[config.mk]
export PLATFORM = ihp-sg13g2
export DESIGN_NAME = pc_ctrl
export DESIGN_NICKNAME = d
export VERILOG_FILES = /design/src/rtl/pc_ctrl_pkg.sv /design/src/rtl/pc_ctrl_next.sv /design/src/rtl/pc_ctrl.sv
export SDC_FILE = /design/constraint.sdc
export NUM_CORES = 1
export LEC_CHECK = 0
export ABC_CLOCK_PERIOD_IN_PS = 1800
export BUFFER_PORTS_ARGS = -buffer_cell sg13g2_buf_2
export CORE_UTILIZATION = 54
export CTS_CLUSTER_SIZE = 5
export DETAILED_ROUTE_END_ITERATION = 7
export HOLD_SLACK_MARGIN = 0.02
export PLACE_DENSITY = 0.9
export RECOVER_POWER = 100
export SLEW_MARGIN = 20
export SYNTH_ARGS = -nofsm -noshare
export SYNTH_HDL_FRONTEND = slang
export SYNTH_SLANG_ARGS = --single-unit
export TNS_END_PERCENT = 10
[constraint.sdc]
create_clock -name clk -period 1.8 [get_ports clk]
set_input_delay 0 -clock clk [delete_from_list [all_inputs] [get_ports clk]]
set_output_delay 0 -clock clk [all_outputs]
set_load 0.01 [all_outputs]
[src/rtl/pc_ctrl_pkg.sv]
// Shared types and constants for the fetch-stage next-PC sequencer.
package pc_ctrl_pkg;

  typedef enum logic [2:0] {
    IDLE     = 3'd0,
    FETCH    = 3'd1,
    WAIT_MEM = 3'd2,
    STALL    = 3'd3,
    FLUSH    = 3'd4,
    HALT     = 3'd5
  } pc_state_t;

  localparam int FLUSH_W = 3;

endpackage

[src/rtl/pc_ctrl_next.sv]
// Combinational next-PC priority mux: picks pc_load/pc_next and the next
// sequencer state from the current state, hazard inputs and flush counter.
module pc_ctrl_next
  import pc_ctrl_pkg::*;
#(
  parameter int ADDR_W   = 32,
  parameter int INC      = 1,
  parameter int END_ADDR = 161
) (
  input  pc_state_t           state,
  input  logic                start,
  input  logic [ADDR_W-1:0]   pc_cur,
  input  logic                stall,
  input  logic                branch_taken,
  input  logic [ADDR_W-1:0]   branch_target,
  input  logic                imem_ready,
  input  logic [FLUSH_W-1:0]  flush_cnt,
  output logic                pc_load,
  output logic [ADDR_W-1:0]   pc_next,
  output logic                branch_go,
  output pc_state_t           next_state
);

  always_comb begin
    next_state = state;
    pc_load    = 1'b0;
    pc_next    = pc_cur;
    branch_go  = 1'b0;
    case (state)
      IDLE: begin
        if (start) next_state = FETCH;
      end
      FETCH: begin
        if (branch_taken) begin
          pc_load    = 1'b1;
          pc_next    = branch_target;
          branch_go  = 1'b1;
          next_state = FLUSH;
        end else if (pc_cur == ADDR_W'(END_ADDR)) begin
          next_state = HALT;
        end else if (stall) begin
          next_state = STALL;
        end else if (!imem_ready) begin
          next_state = WAIT_MEM;
        end else begin
          pc_load = 1'b1;
          pc_next = pc_cur + ADDR_W'(INC);
        end
      end
      // A resolved branch outranks both stall and memory wait.
      STALL: begin
        if (branch_taken) begin
          pc_load    = 1'b1;
          pc_next    = branch_target;
          branch_go  = 1'b1;
          next_state = FLUSH;
        end else if (!stall) begin
          next_state = FETCH;
        end
      end
      WAIT_MEM: begin
        if (branch_taken) begin
          pc_load    = 1'b1;
          pc_next    = branch_target;
          branch_go  = 1'b1;
          next_state = FLUSH;
        end else if (imem_ready) begin
          next_state = FETCH;
        end
      end
      FLUSH: begin
        if (flush_cnt == '0) next_state = FETCH;
      end
      HALT: begin
        next_state = HALT;
      end
      default: begin
        next_state = IDLE;
      end
    endcase
  end

endmodule

[src/rtl/pc_ctrl.sv]
// Fetch-stage next-PC sequencer: holds state, flush counter and load count,
// and drives the pc register's load enable and input value.
module pc_ctrl
  import pc_ctrl_pkg::*;
#(
  parameter int ADDR_W       = 32,
  parameter int INC          = 1,
  parameter int END_ADDR     = 161,
  parameter int FLUSH_CYCLES = 2
) (
  input  logic              clk,
  input  logic              rst,
  input  logic              start,
  input  logic [ADDR_W-1:0] pc_cur,
  input  logic              stall,
  input  logic              branch_taken,
  input  logic [ADDR_W-1:0] branch_target,
  input  logic              imem_ready,
  output logic              pc_load,
  output logic [ADDR_W-1:0] pc_next,
  output logic              flush,
  output logic              halted,
  output logic [2:0]        state_o,
  output logic [31:0]       instr_count
);

  pc_state_t          state;
  pc_state_t          next_state;
  logic [FLUSH_W-1:0] flush_cnt;
  logic               load_raw;
  logic [ADDR_W-1:0]  next_raw;
  logic               branch_go;

  pc_ctrl_next #(
    .ADDR_W   (ADDR_W),
    .INC      (INC),
    .END_ADDR (END_ADDR)
  ) u_next (
    .state         (state),
    .start         (start),
    .pc_cur        (pc_cur),
    .stall         (stall),
    .branch_taken  (branch_taken),
    .branch_target (branch_target),
    .imem_ready    (imem_ready),
    .flush_cnt     (flush_cnt),
    .pc_load       (load_raw),
    .pc_next       (next_raw),
    .branch_go     (branch_go),
    .next_state    (next_state)
  );

  always_ff @(posedge clk or posedge rst) begin
    if (rst) begin
      state <= IDLE;
    end else begin
      state <= next_state;
    end
  end

  // Counter is preloaded one short so FLUSH lasts exactly FLUSH_CYCLES.
  always_ff @(posedge clk or posedge rst) begin
    if (rst) begin
      flush_cnt <= '0;
    end else if (branch_go) begin
      flush_cnt <= FLUSH_W'(FLUSH_CYCLES - 1);
    end else if (state == FLUSH && flush_cnt != '0) begin
      flush_cnt <= flush_cnt - 1'b1;
    end
  end

  always_ff @(posedge clk or posedge rst) begin
    if (rst) begin
      instr_count <= '0;
    end else if (pc_load && instr_count != 32'hFFFF_FFFF) begin
      instr_count <= instr_count + 32'd1;
    end
  end

  // Reset forces the combinational outputs quiet without waiting for a clock.
  assign pc_load = load_raw & ~rst;
  assign pc_next = rst ? '0 : next_raw;
  assign flush   = (state == FLUSH);
  assign halted  = (state == HALT);
  assign state_o = state;

endmodule

==> impl_metrics.toml, run 1 <==
[clock_tree]
clkTransAtPathRegs_ns = 0.04
cts_tree = "done"
clock_sinks = 38
clk_latency_ns = 0.23
post_cts.repair.setup_buffers = 0
holdBufCountCts = 0
clock-root-buffer = "buf_4"
cts_htree_levels = 3
numCtsBuffers = 9
clockBufferDepth = 2
post_cts_resized = 0

[logic_synthesis]
synth_top_area_share = 0.272
synth-seq-cells = 38
syn-cell-area_sq_mm = 0.00685
synth_mux_area_frac = 0.0424
synth_comb_area_leader = "simple AND/OR/NAND/NOR gates"
seq_area_frac_synth = 0.272
avgSynthCellArea_sq_um = 13.3
synthesis.nets = 585
yosysTopAreaCell = "dfrbpq_1"
synth-compound-area-share = 0.168
synthTopCellsByArea = "dfrbpq_1 (27%), xnor2_1 (7.2%), o21ai_1 (5.7%)"
synth_warnings = 1
synth_cell_types = 37
synth_xor_area_frac = 0.0806
synthSimpleGateAreaFrac = 0.332
ys.flop_type = "dfrbpq_1"
syn_inst = 515

[grt]
grt_pass1_wl_um = 28300
antenna_found_initial = 0
overflow = 0
grt_pass1_vias = 4288
grt_max_degree = 9
grt_use_total = 0.112

[hold_path]
hold_class = "in2reg"
min_to = "state_o[1]$_DFFE_PP0P_"
min_from = "imem_ready"
hold_depth = 4

[cells_and_area]
fillers = 687
multi_input_area_sq_mm = 0.00426
instances_no_fill = 661
antenna_cells = 0
final_util = 0.636
layout.nets = 731
final_layout_size_suffix_gt1_frac = 0.132
syn2layout_area_growth_pct = 14.4
fin_area_sq_mm = 0.00783
ff_latch_area_sq_mm = 0.00186

[detailed_routing]
drt_first_pass_iters = 4
ant_nets = 0
drtIter0Drc = 537
avgRoutedWirePerCell_um = 27.3
drc = 0
viasPerCell = 6.76
via_count = 4469
wl_um = 18000

[sta]
relSlewSlack = 0.842
setup-tns-final_ns = 0
rsz0062_at_grt = "false"
drv_fanout = 0
skew_ns = 0.00742
fmax_mhz = 611
hold_viol = 0
slew_violations = 0
worst_pin_slew_ns = 0.397
setup_viol = 0
fin_crit_sh = 0.910
holdWs_ns = 0.136
period_needed_ns = 1.64

[placement]
numPlacedInstances = 650
dp_hpwl_um = 15100
dpl_cell_area_sq_mm = 0.00783
gp_congestion = 0.594
port_buffers = 139

[critical_path]
crit_arrival_ns = 1.64
ff2ff_setup_slack_ns = 0.20
required_ns = 1.80
end_kind = "primary output"
critPathMaxFanout = 8
crit_type = "reg2out"
cpMaxStageDelayCell = "dfrbpq_1"
reg2regPathDepth = 6
crit_top_cell = "buf_1"
start_kind = "flip-flop"
reg2reg_from = "instr_count[1]$_DFFE_PP0P_"
max_stage_delay_ns = 0.26
worstPathCellList = "nand2b_2 -> nor2_1 -> nand2_1 -> buf_1 -> buf_1 -> a21oi_1 -> o21ai_1 -> o21ai_1 -> buf_1"
reg2reg_to = "instr_count[20]$_DFFE_PP0P_"

[power_and_ir_drop]
p_leak_nw = 314
clockPowerShare = 0.122
combPwrFrac = 0.438
irDropWorstVdd_mv = 5.96
intPower_mw = 1.98
p_seq_frac = 0.440
switching_share = 0.352
power.switching_mw = 1.08
power_density_mw_per_mm2 = 390

[floorplanning]
die_w_um = 148
taps = 0
die-area_sq_mm = 0.0218
core.rowCount = 29
start_util = 0.556
design.core.area_sq_mm = 0.0123
die_h_um = 148
ios = 140

[run]
cap_violations = 0

[run_status]
outcome = "finished clean"
-- worst max-delay path: cells and delay by family, from the launching register on --
kind / cells / cell delay (ns)
flops: 1 / 0.26
compound gates: 3 / 0.19
buf+inv: 3 / 0.44
simple gates: 3 / 0.51
-- logic make-up after synthesis --
logic type	Yosys count
XOR/XNOR	38
AND/OR/NAND/NOR	240
buffers and inverters	69
multiplexers	16
flip-flops	38
AO/OA/AOI/OAI	114
-- worst max-delay path by stage --
| stage | startpoint | end | slack, ns | depth (start not counted) |
|---|---|---|---|---|
| 2_1_floorplan | rst | instr_count[24]$_DFFE_PP0P_ | 0.28 | 8 |
| 3_3_place_gp | instr_count[2]$_DFFE_PP0P_ | instr_count[20]$_DFFE_PP0P_ | 0.30 | 6 |
| 3_5_place_dp | instr_count[1]$_DFFE_PP0P_ | instr_count[20]$_DFFE_PP0P_ | 0.22 | 6 |
| 4_1_cts | state_o[2]$_DFFE_PP0P_ | pc_next[30] | 0.18 | 8 |
| 5_1_grt | instr_count[0]$_DFFE_PP0P_ | instr_count[22]$_DFFE_PP0P_ | 0.005 | 6 |
| 6_report | state_o[0]$_DFFE_PP0P_ | pc_next[21] | 0.16 | 9 |
-- flip-flops by register name (all words and copies together) (netlist names) --
| name | count |
|---|---|
| flush_cnt | 3 |
| instr_count | 32 |
| state_o | 3 |
-- cell usage in the layout, fill, tap and decap left out, types with 26 or more instances in the layout --
cell type    n
a21oi_1     26
a22oi_1     32
buf_1      114
buf_2       71
dfrbpq_1    38
nand2_1     29
nand3_1     35
nand4_1     30
nor2_1      33
o21ai_1     43
xnor2_1     34
-- routing by layer --
metal | up-vias | global-route usage | wire [um] | part of all wire
Metal1 | 2159 | - | - | -
Metal2 | 2007 | 0.293 | 8840 | 0.49
Metal3 | 297 | 0.163 | 7770 | 0.43
Metal4 | 6 | 0.00529 | 1400 | 0.078
Metal5 | - | 0 | 18 | 0.0010
-- area by class of cell --
cell class,instances,share of cell area
Sequential cell,38,0.238
Inverter,19,0.0132
Multi-Input combinational cell,408,0.543
Clock buffer,9,0.0167
Clock inverter,2,0.00139
Timing Repair Buffer,185,0.188
-- synthesized netlist by cell type (2+ instances only) --
library cell,number
a221oi_1,7
nand3_1,35
a21oi_1,26
o21ai_1,43
buf_1,21
or3_1,2
buf_2,8
nor2_2,2
nand2b_1,17
xnor2_1,34
buf_4,14
nor2b_1,16
xor2_1,4
dfrbpq_1,38
nor3_1,13
or2_1,18
buf_8,6
nor4_1,8
and3_1,5
a22oi_1,32
nand2_1,28
mux2_1,16
inv_1,19
and2_1,14
a21o_1,6
nor2_1,33
and4_1,11
nand4_1,30
-- power groups by stage --
stage	Combinational [mW]	Sequential, mW	Clock, mW
floorplan	0.882	1.35	0
global placement	1.33	1.35	0
detailed placement	1.38	1.36	0
CTS	1.39	1.34	0.378
global route	1.46	1.36	0.413
finish	1.34	1.34	0.372
-- per-stage QoR --
stage | total power, mW | setup WS, ns
6_report | 3.05 | 0.163
5_1_grt | 3.23 | 0.00458
4_1_cts | 3.11 | 0.183
3_5_place_dp | 2.74 | 0.224
3_3_place_gp | 2.67 | 0.297
2_1_floorplan | 2.23 | 0.277
No activity file was read; power rests on OpenSTA's default activity.
==> run 2, diff against run 1 <==
--- a/config.mk
+++ b/config.mk
@@ -7,11 +7,11 @@
 export LEC_CHECK = 0
 export ABC_CLOCK_PERIOD_IN_PS = 1800
 export BUFFER_PORTS_ARGS = -buffer_cell sg13g2_buf_2
-export CORE_UTILIZATION = 54
+export CORE_UTILIZATION = 25
 export CTS_CLUSTER_SIZE = 5
 export DETAILED_ROUTE_END_ITERATION = 7
 export HOLD_SLACK_MARGIN = 0.02
-export PLACE_DENSITY = 0.9
+export PLACE_DENSITY = 0.51
 export RECOVER_POWER = 100
 export SLEW_MARGIN = 20
 export SYNTH_ARGS = -nofsm -noshare
==> run 2 against run 1 <==
  * Sequential cell count unchanged
  * Design area up 1.3%
  * Non-clock buffer count up 2
  * Sequential share of layout area down 0.31 points
  * Final cell count up 0.30%
  * Via count down 4.5%
==> impl_metrics.toml, run 2 (same netlist as run 1, synthesis figures left out) <==
[sta]
drv_fanout = 0
period_needed_ns = 1.63
setup_viol = 0
slew_violations = 0
fmax_mhz = 615
skew_ns = 0.00260
rsz0062_at_grt = "false"
fin_ws_ns = 0.175
hold_viol = 0
fin_crit_sh = 0.903
setup-tns-final_ns = 0
worst_pin_slew_ns = 0.309
relSlewSlack = 0.877

[detailed_routing]
avgRoutedWirePerCell_um = 30.4
wl_um = 20200
wl_metal4_um = 615
drc = 0
wl_metal3_um = 9550
drtIter0Drc = 205
ant_nets = 0
via_count = 4268
drt_first_pass_iters = 4
metal2_length_um = 10000
viasPerCell = 6.44

[floorplanning]
core.rowCount = 43
die_w_um = 201
ios = 140
die-area_sq_mm = 0.0402
start_util = 0.255
design.core.area_sq_mm = 0.0268
die_h_um = 201
taps = 0

[clock_tree]
post_cts_resized = 0
clock-root-buffer = "buf_8"
cts_tree = "done"
clockBufferDepth = 2
clkTransAtPathRegs_ns = 0.03
post_cts.repair.setup_buffers = 0
numCtsBuffers = 9
holdBufCountCts = 0
cts_htree_levels = 3
clock_sinks = 38
clk_latency_ns = 0.17

[grt]
overflow = 0
grt_use_total = 0.0664
antenna_found_initial = 0
grt_pass1_wl_um = 30900
grt_max_degree = 9
grt_pass1_vias = 4493

[critical_path]
crit_type = "reg2out"
end_kind = "primary output"
worstPathCellList = "nand2b_2 -> a21o_1 -> buf_1 -> buf_2 -> a22oi_1 -> or2_1 -> o21ai_1 -> buf_1"
crit_arrival_ns = 1.63
max_stage_delay_ns = 0.26
cpMaxStageDelayCell = "dfrbpq_1"
crit_top_cell = "buf_1"
critPathMaxFanout = 8
required_ns = 1.80
start_kind = "flip-flop"

[power_and_ir_drop]
power_density_mw_per_mm2 = 416
irDropWorstVdd_mv = 4.05
p_leak_nw = 1200

[hold_path]
hold_class = "in2reg"

[run]
cap_violations = 0

[placement]
place_ws_ns = 0.265
dpl_cell_area_sq_mm = 0.00785
gp_congestion = 0.607
port_buffers = 139
dp_hpwl_um = 16800
numPlacedInstances = 652

[cells_and_area]
instances_no_fill = 663
final_util = 0.296
layout.nets = 733
syn2layout_area_growth_pct = 15.9
top_register = "instr_count"
fin_area_sq_mm = 0.00794
final_common_cell = "buf_1"
final_layout_size_suffix_gt1_frac = 0.136
mostFrequentLayoutCells = "buf_1 (114), buf_2 (73), o21ai_1 (43)"
largest_reg_flops = 32
antenna_cells = 0

[run_status]
outcome = "finished clean"
run 2: changes by cell type in the layout (fill, tap and decap cells not counted):
cell     delta
buf_4       -9
buf_8       +9
buf_2       +2
nand2_1     -1
nand2_2     +1
run 2: report_power, final:
group	internal [mW]	switching, mW
clock network	0.370	0.221
registers	1.28	0.0720
logic	0.522	0.835
run 2: worst paths after layout:
kind	cells after the start	slack, ns	start	to
max in group asynchronous	5	0.67	rst	instr_count[21]$_DFFE_PP0P_
max	8	0.17	state_o[1]$_DFFE_PP0P_	pc_next[15]
max reg2reg	8	0.24	state_o[1]$_DFFE_PP0P_	instr_count[22]$_DFFE_PP0P_
min in group asynchronous	2	0.37	rst	state_o[2]$_DFFE_PP0P_
min reg2reg	1	0.29	instr_count[26]$_DFFE_PP0P_	instr_count[26]$_DFFE_PP0P_
min	4	0.17	branch_taken	state_o[2]$_DFFE_PP0P_
run 2: metal layers:
metal	vias up	part of all wire	track usage
Metal1	2160	-	-
Metal2	2023	0.50	0.157
Metal3	85	0.47	0.111
Metal4	0	0.030	0.00233
Metal5	-	0	0
run 2: cell type report:
type                    count  area (sq um)
fillers                  1897         18900
inverters                  19           103
multi-input cells         408          4260
flip-flops and latches     38          1860
clock inverters             2          10.9
clock buffers               9           212
repair buffers            187          1490
run 2: worst max-delay path, delay by kind of cell, from the launching register on:
family          cells  cell delay [ns]
compound gates      3             0.37
buf+inv             3             0.54
flops               1             0.26
simple gates        2             0.28
run 2: per-stage QoR:
stage	hold slack, ns	total power, mW
finish	0.173	3.30
global route	0.201	3.50
CTS	0.171	3.39
detailed placement	0.272	2.79
global placement	0.270	2.77
floorplan	0.106	2.23
==> run 3, diff against run 2 <==
--- a/config.mk
+++ b/config.mk
@@ -5,13 +5,12 @@
 export SDC_FILE = /design/constraint.sdc
 export NUM_CORES = 1
 export LEC_CHECK = 0
-export ABC_CLOCK_PERIOD_IN_PS = 1800
+export ABC_CLOCK_PERIOD_IN_PS = 1600
 export BUFFER_PORTS_ARGS = -buffer_cell sg13g2_buf_2
-export CORE_UTILIZATION = 25
+export CORE_UTILIZATION = 29
 export CTS_CLUSTER_SIZE = 5
 export DETAILED_ROUTE_END_ITERATION = 7
 export HOLD_SLACK_MARGIN = 0.02
-export PLACE_DENSITY = 0.51
 export RECOVER_POWER = 100
 export SLEW_MARGIN = 20
 export SYNTH_ARGS = -nofsm -noshare
==> constraint.sdc (replaced) <==
create_clock -name clk -period 1.6 [get_ports clk]
set_input_delay 0 -clock clk [delete_from_list [all_inputs] [get_ports clk]]
set_output_delay 0 -clock clk [all_outputs]
set_load 0.01 [all_outputs]
==> run 3 against run 2 <==
  * Design area increased by 0.96%
  * Sequential share of layout area decreased by 0.22 points
  * Combinational power up 11%
  * Final cell count up 0.90%
  * Register-to-register slack lost 0.08 ns
  * Global-route usage increased by 0.13 points
  * Count of clock-buffer cells in the layout did not move
  * Critical path type unchanged
  * Critical endpoint is now pc_next[7]
  * Largest power group is now registers
==> impl_metrics.toml, run 3 (same netlist as run 1, synthesis figures left out) <==
[critical_path]
max_stage_delay_ns = 0.26
required_ns = 1.60
crit_arrival_ns = 1.49
start_kind = "flip-flop"
crit_buf_inv = 3
critPathMaxFanout = 8
crit_top_cell = "buf_1"
end_kind = "primary output"
worstPathCellList = "nand2b_2 -> buf_1 -> a21o_1 -> buf_1 -> a22oi_1 -> o21ai_1 -> or2_1 -> buf_2"
cp_top_family = "compound AO/OA/AOI/OAI gates"
crit_type = "reg2out"
cpMaxStageDelayCell = "dfrbpq_1"

[placement]
dp_hpwl_um = 15300
gp_congestion = 0.586
dpl_cell_area_sq_mm = 0.00790
port_buffers = 139
numPlacedInstances = 658

[floorplanning]
die_w_um = 189
taps = 0
die-area_sq_mm = 0.0356
start_util = 0.296
design.core.area_sq_mm = 0.0232
core.rowCount = 40
ios = 140
die_h_um = 189

[cells_and_area]
top_register = "instr_count"
largest_reg_flops = 32
fillers = 1590
final_layout_size_suffix_gt1_frac = 0.149
mostFrequentLayoutCells = "buf_1 (114), buf_2 (79), o21ai_1 (43)"
ff_latch_area_sq_mm = 0.00186
instances_no_fill = 669
layout.nets = 739
final_common_cell = "buf_1"
syn2layout_area_growth_pct = 17.0
fin_area_sq_mm = 0.00801
antenna_cells = 0
multi_input_area_sq_mm = 0.00428

[sta]
worst_pin_slew_ns = 0.286
fmax_mhz = 672
skew_ns = 0.00260
setup_viol = 0
period_needed_ns = 1.49
relSlewSlack = 0.886
drv_fanout = 0
hold_viol = 0
setup-tns-final_ns = 0
rsz0062_at_grt = "false"
holdWs_ns = 0.159
fin_crit_sh = 0.930
slew_violations = 0

[clock_tree]
cts_htree_levels = 3
clkTransAtPathRegs_ns = 0.03
clk_latency_ns = 0.17
numCtsBuffers = 9
cts_tree = "done"
clock-root-buffer = "buf_8"
clockBufferDepth = 2
clock_sinks = 38

[run_status]
outcome = "finished clean"

[grt]
grt_max_degree = 9
grt_pass1_vias = 4346
grt_pass1_wl_um = 28400
overflow = 0
antenna_found_initial = 0
grt_use_total = 0.0678

[detailed_routing]
avgRoutedWirePerCell_um = 27.5
wl_um = 18400
viasPerCell = 6.24
drt_first_pass_iters = 4
ant_nets = 0
drtIter0Drc = 245
via_count = 4175
drc = 0

[hold_path]
hold_class = "in2reg"

[power_and_ir_drop]
irDropWorstVdd_mv = 13.1
p_leak_nw = 970
power_density_mw_per_mm2 = 461
power_mw = 3.69

[run]
cap_violations = 0
run 3: changes by cell type in the layout (fill, tap and decap cells not counted):
cell    delta
buf_2      +6
nor2_1     -2
nor2_2     +2
nor3_1     -2
nor3_2     +2
run 3: final timing paths:
| check | from | endpoint | slack [ns] | cells after the start |
|---|---|---|---|---|
| max | state_o[1]$_DFFE_PP0P_ | pc_next[7] | 0.11 | 8 |
| min | imem_ready | state_o[1]$_DFFE_PP0P_ | 0.16 | 4 |
| max reg2reg | instr_count[25]$_DFFE_PP0P_ | instr_count[6]$_DFFE_PP0P_ | 0.16 | 7 |
| min reg2reg | instr_count[22]$_DFFE_PP0P_ | instr_count[22]$_DFFE_PP0P_ | 0.29 | 1 |
| max in group asynchronous | rst | instr_count[28]$_DFFE_PP0P_ | 0.62 | 5 |
| min in group asynchronous | rst | state_o[2]$_DFFE_PP0P_ | 0.34 | 2 |
run 3: final cells by class:
class / instances / area share
clock buffer: 9 / 0.0265
multi-input combinational: 408 / 0.534
timing repair buffer: 193 / 0.193
sequential: 38 / 0.232
clock inverter: 2 / 0.00136
inverter: 19 / 0.0129
run 3: what timing repair did:
action | CTS | global route
hold buffers | 0 | 0
setup buffers | 0 | 0
endpoints found under the setup margin | 0 | 9
resized for setup | 0 | 5
run 3: worst min-delay path, delay by kind of cell:
kind	cells	cell delay, ns
buffers and inverters	1	0.06
AND/OR/NAND/NOR	2	0.17
AO/OA/AOI/OAI	1	0.06
run 3: power breakdown:
part	total (mW)	switching, mW	internal (mW)
sequential	1.52	0.0868	1.44
combinational	1.51	0.904	0.605
clock	0.661	0.244	0.416
run 3: per-stage QoR:
stage / utilization / setup slack (ns)
global placement: 0.341 / 0.185
global route: 0.346 / 0.00572
finish: 0.346 / 0.112
detailed placement: 0.341 / 0.161
CTS: 0.351 / 0.0898
floorplan: - / 0.0767
run 3: routing by layer:
layer	track usage	share of wire	up-vias	routed length, um
Metal3	0.113	0.48	93	8760
Metal4	0.000879	0.033	2	603
Metal1	-	-	2172	-
Metal5	0	0.0013	-	24
Metal2	0.162	0.49	1908	8980
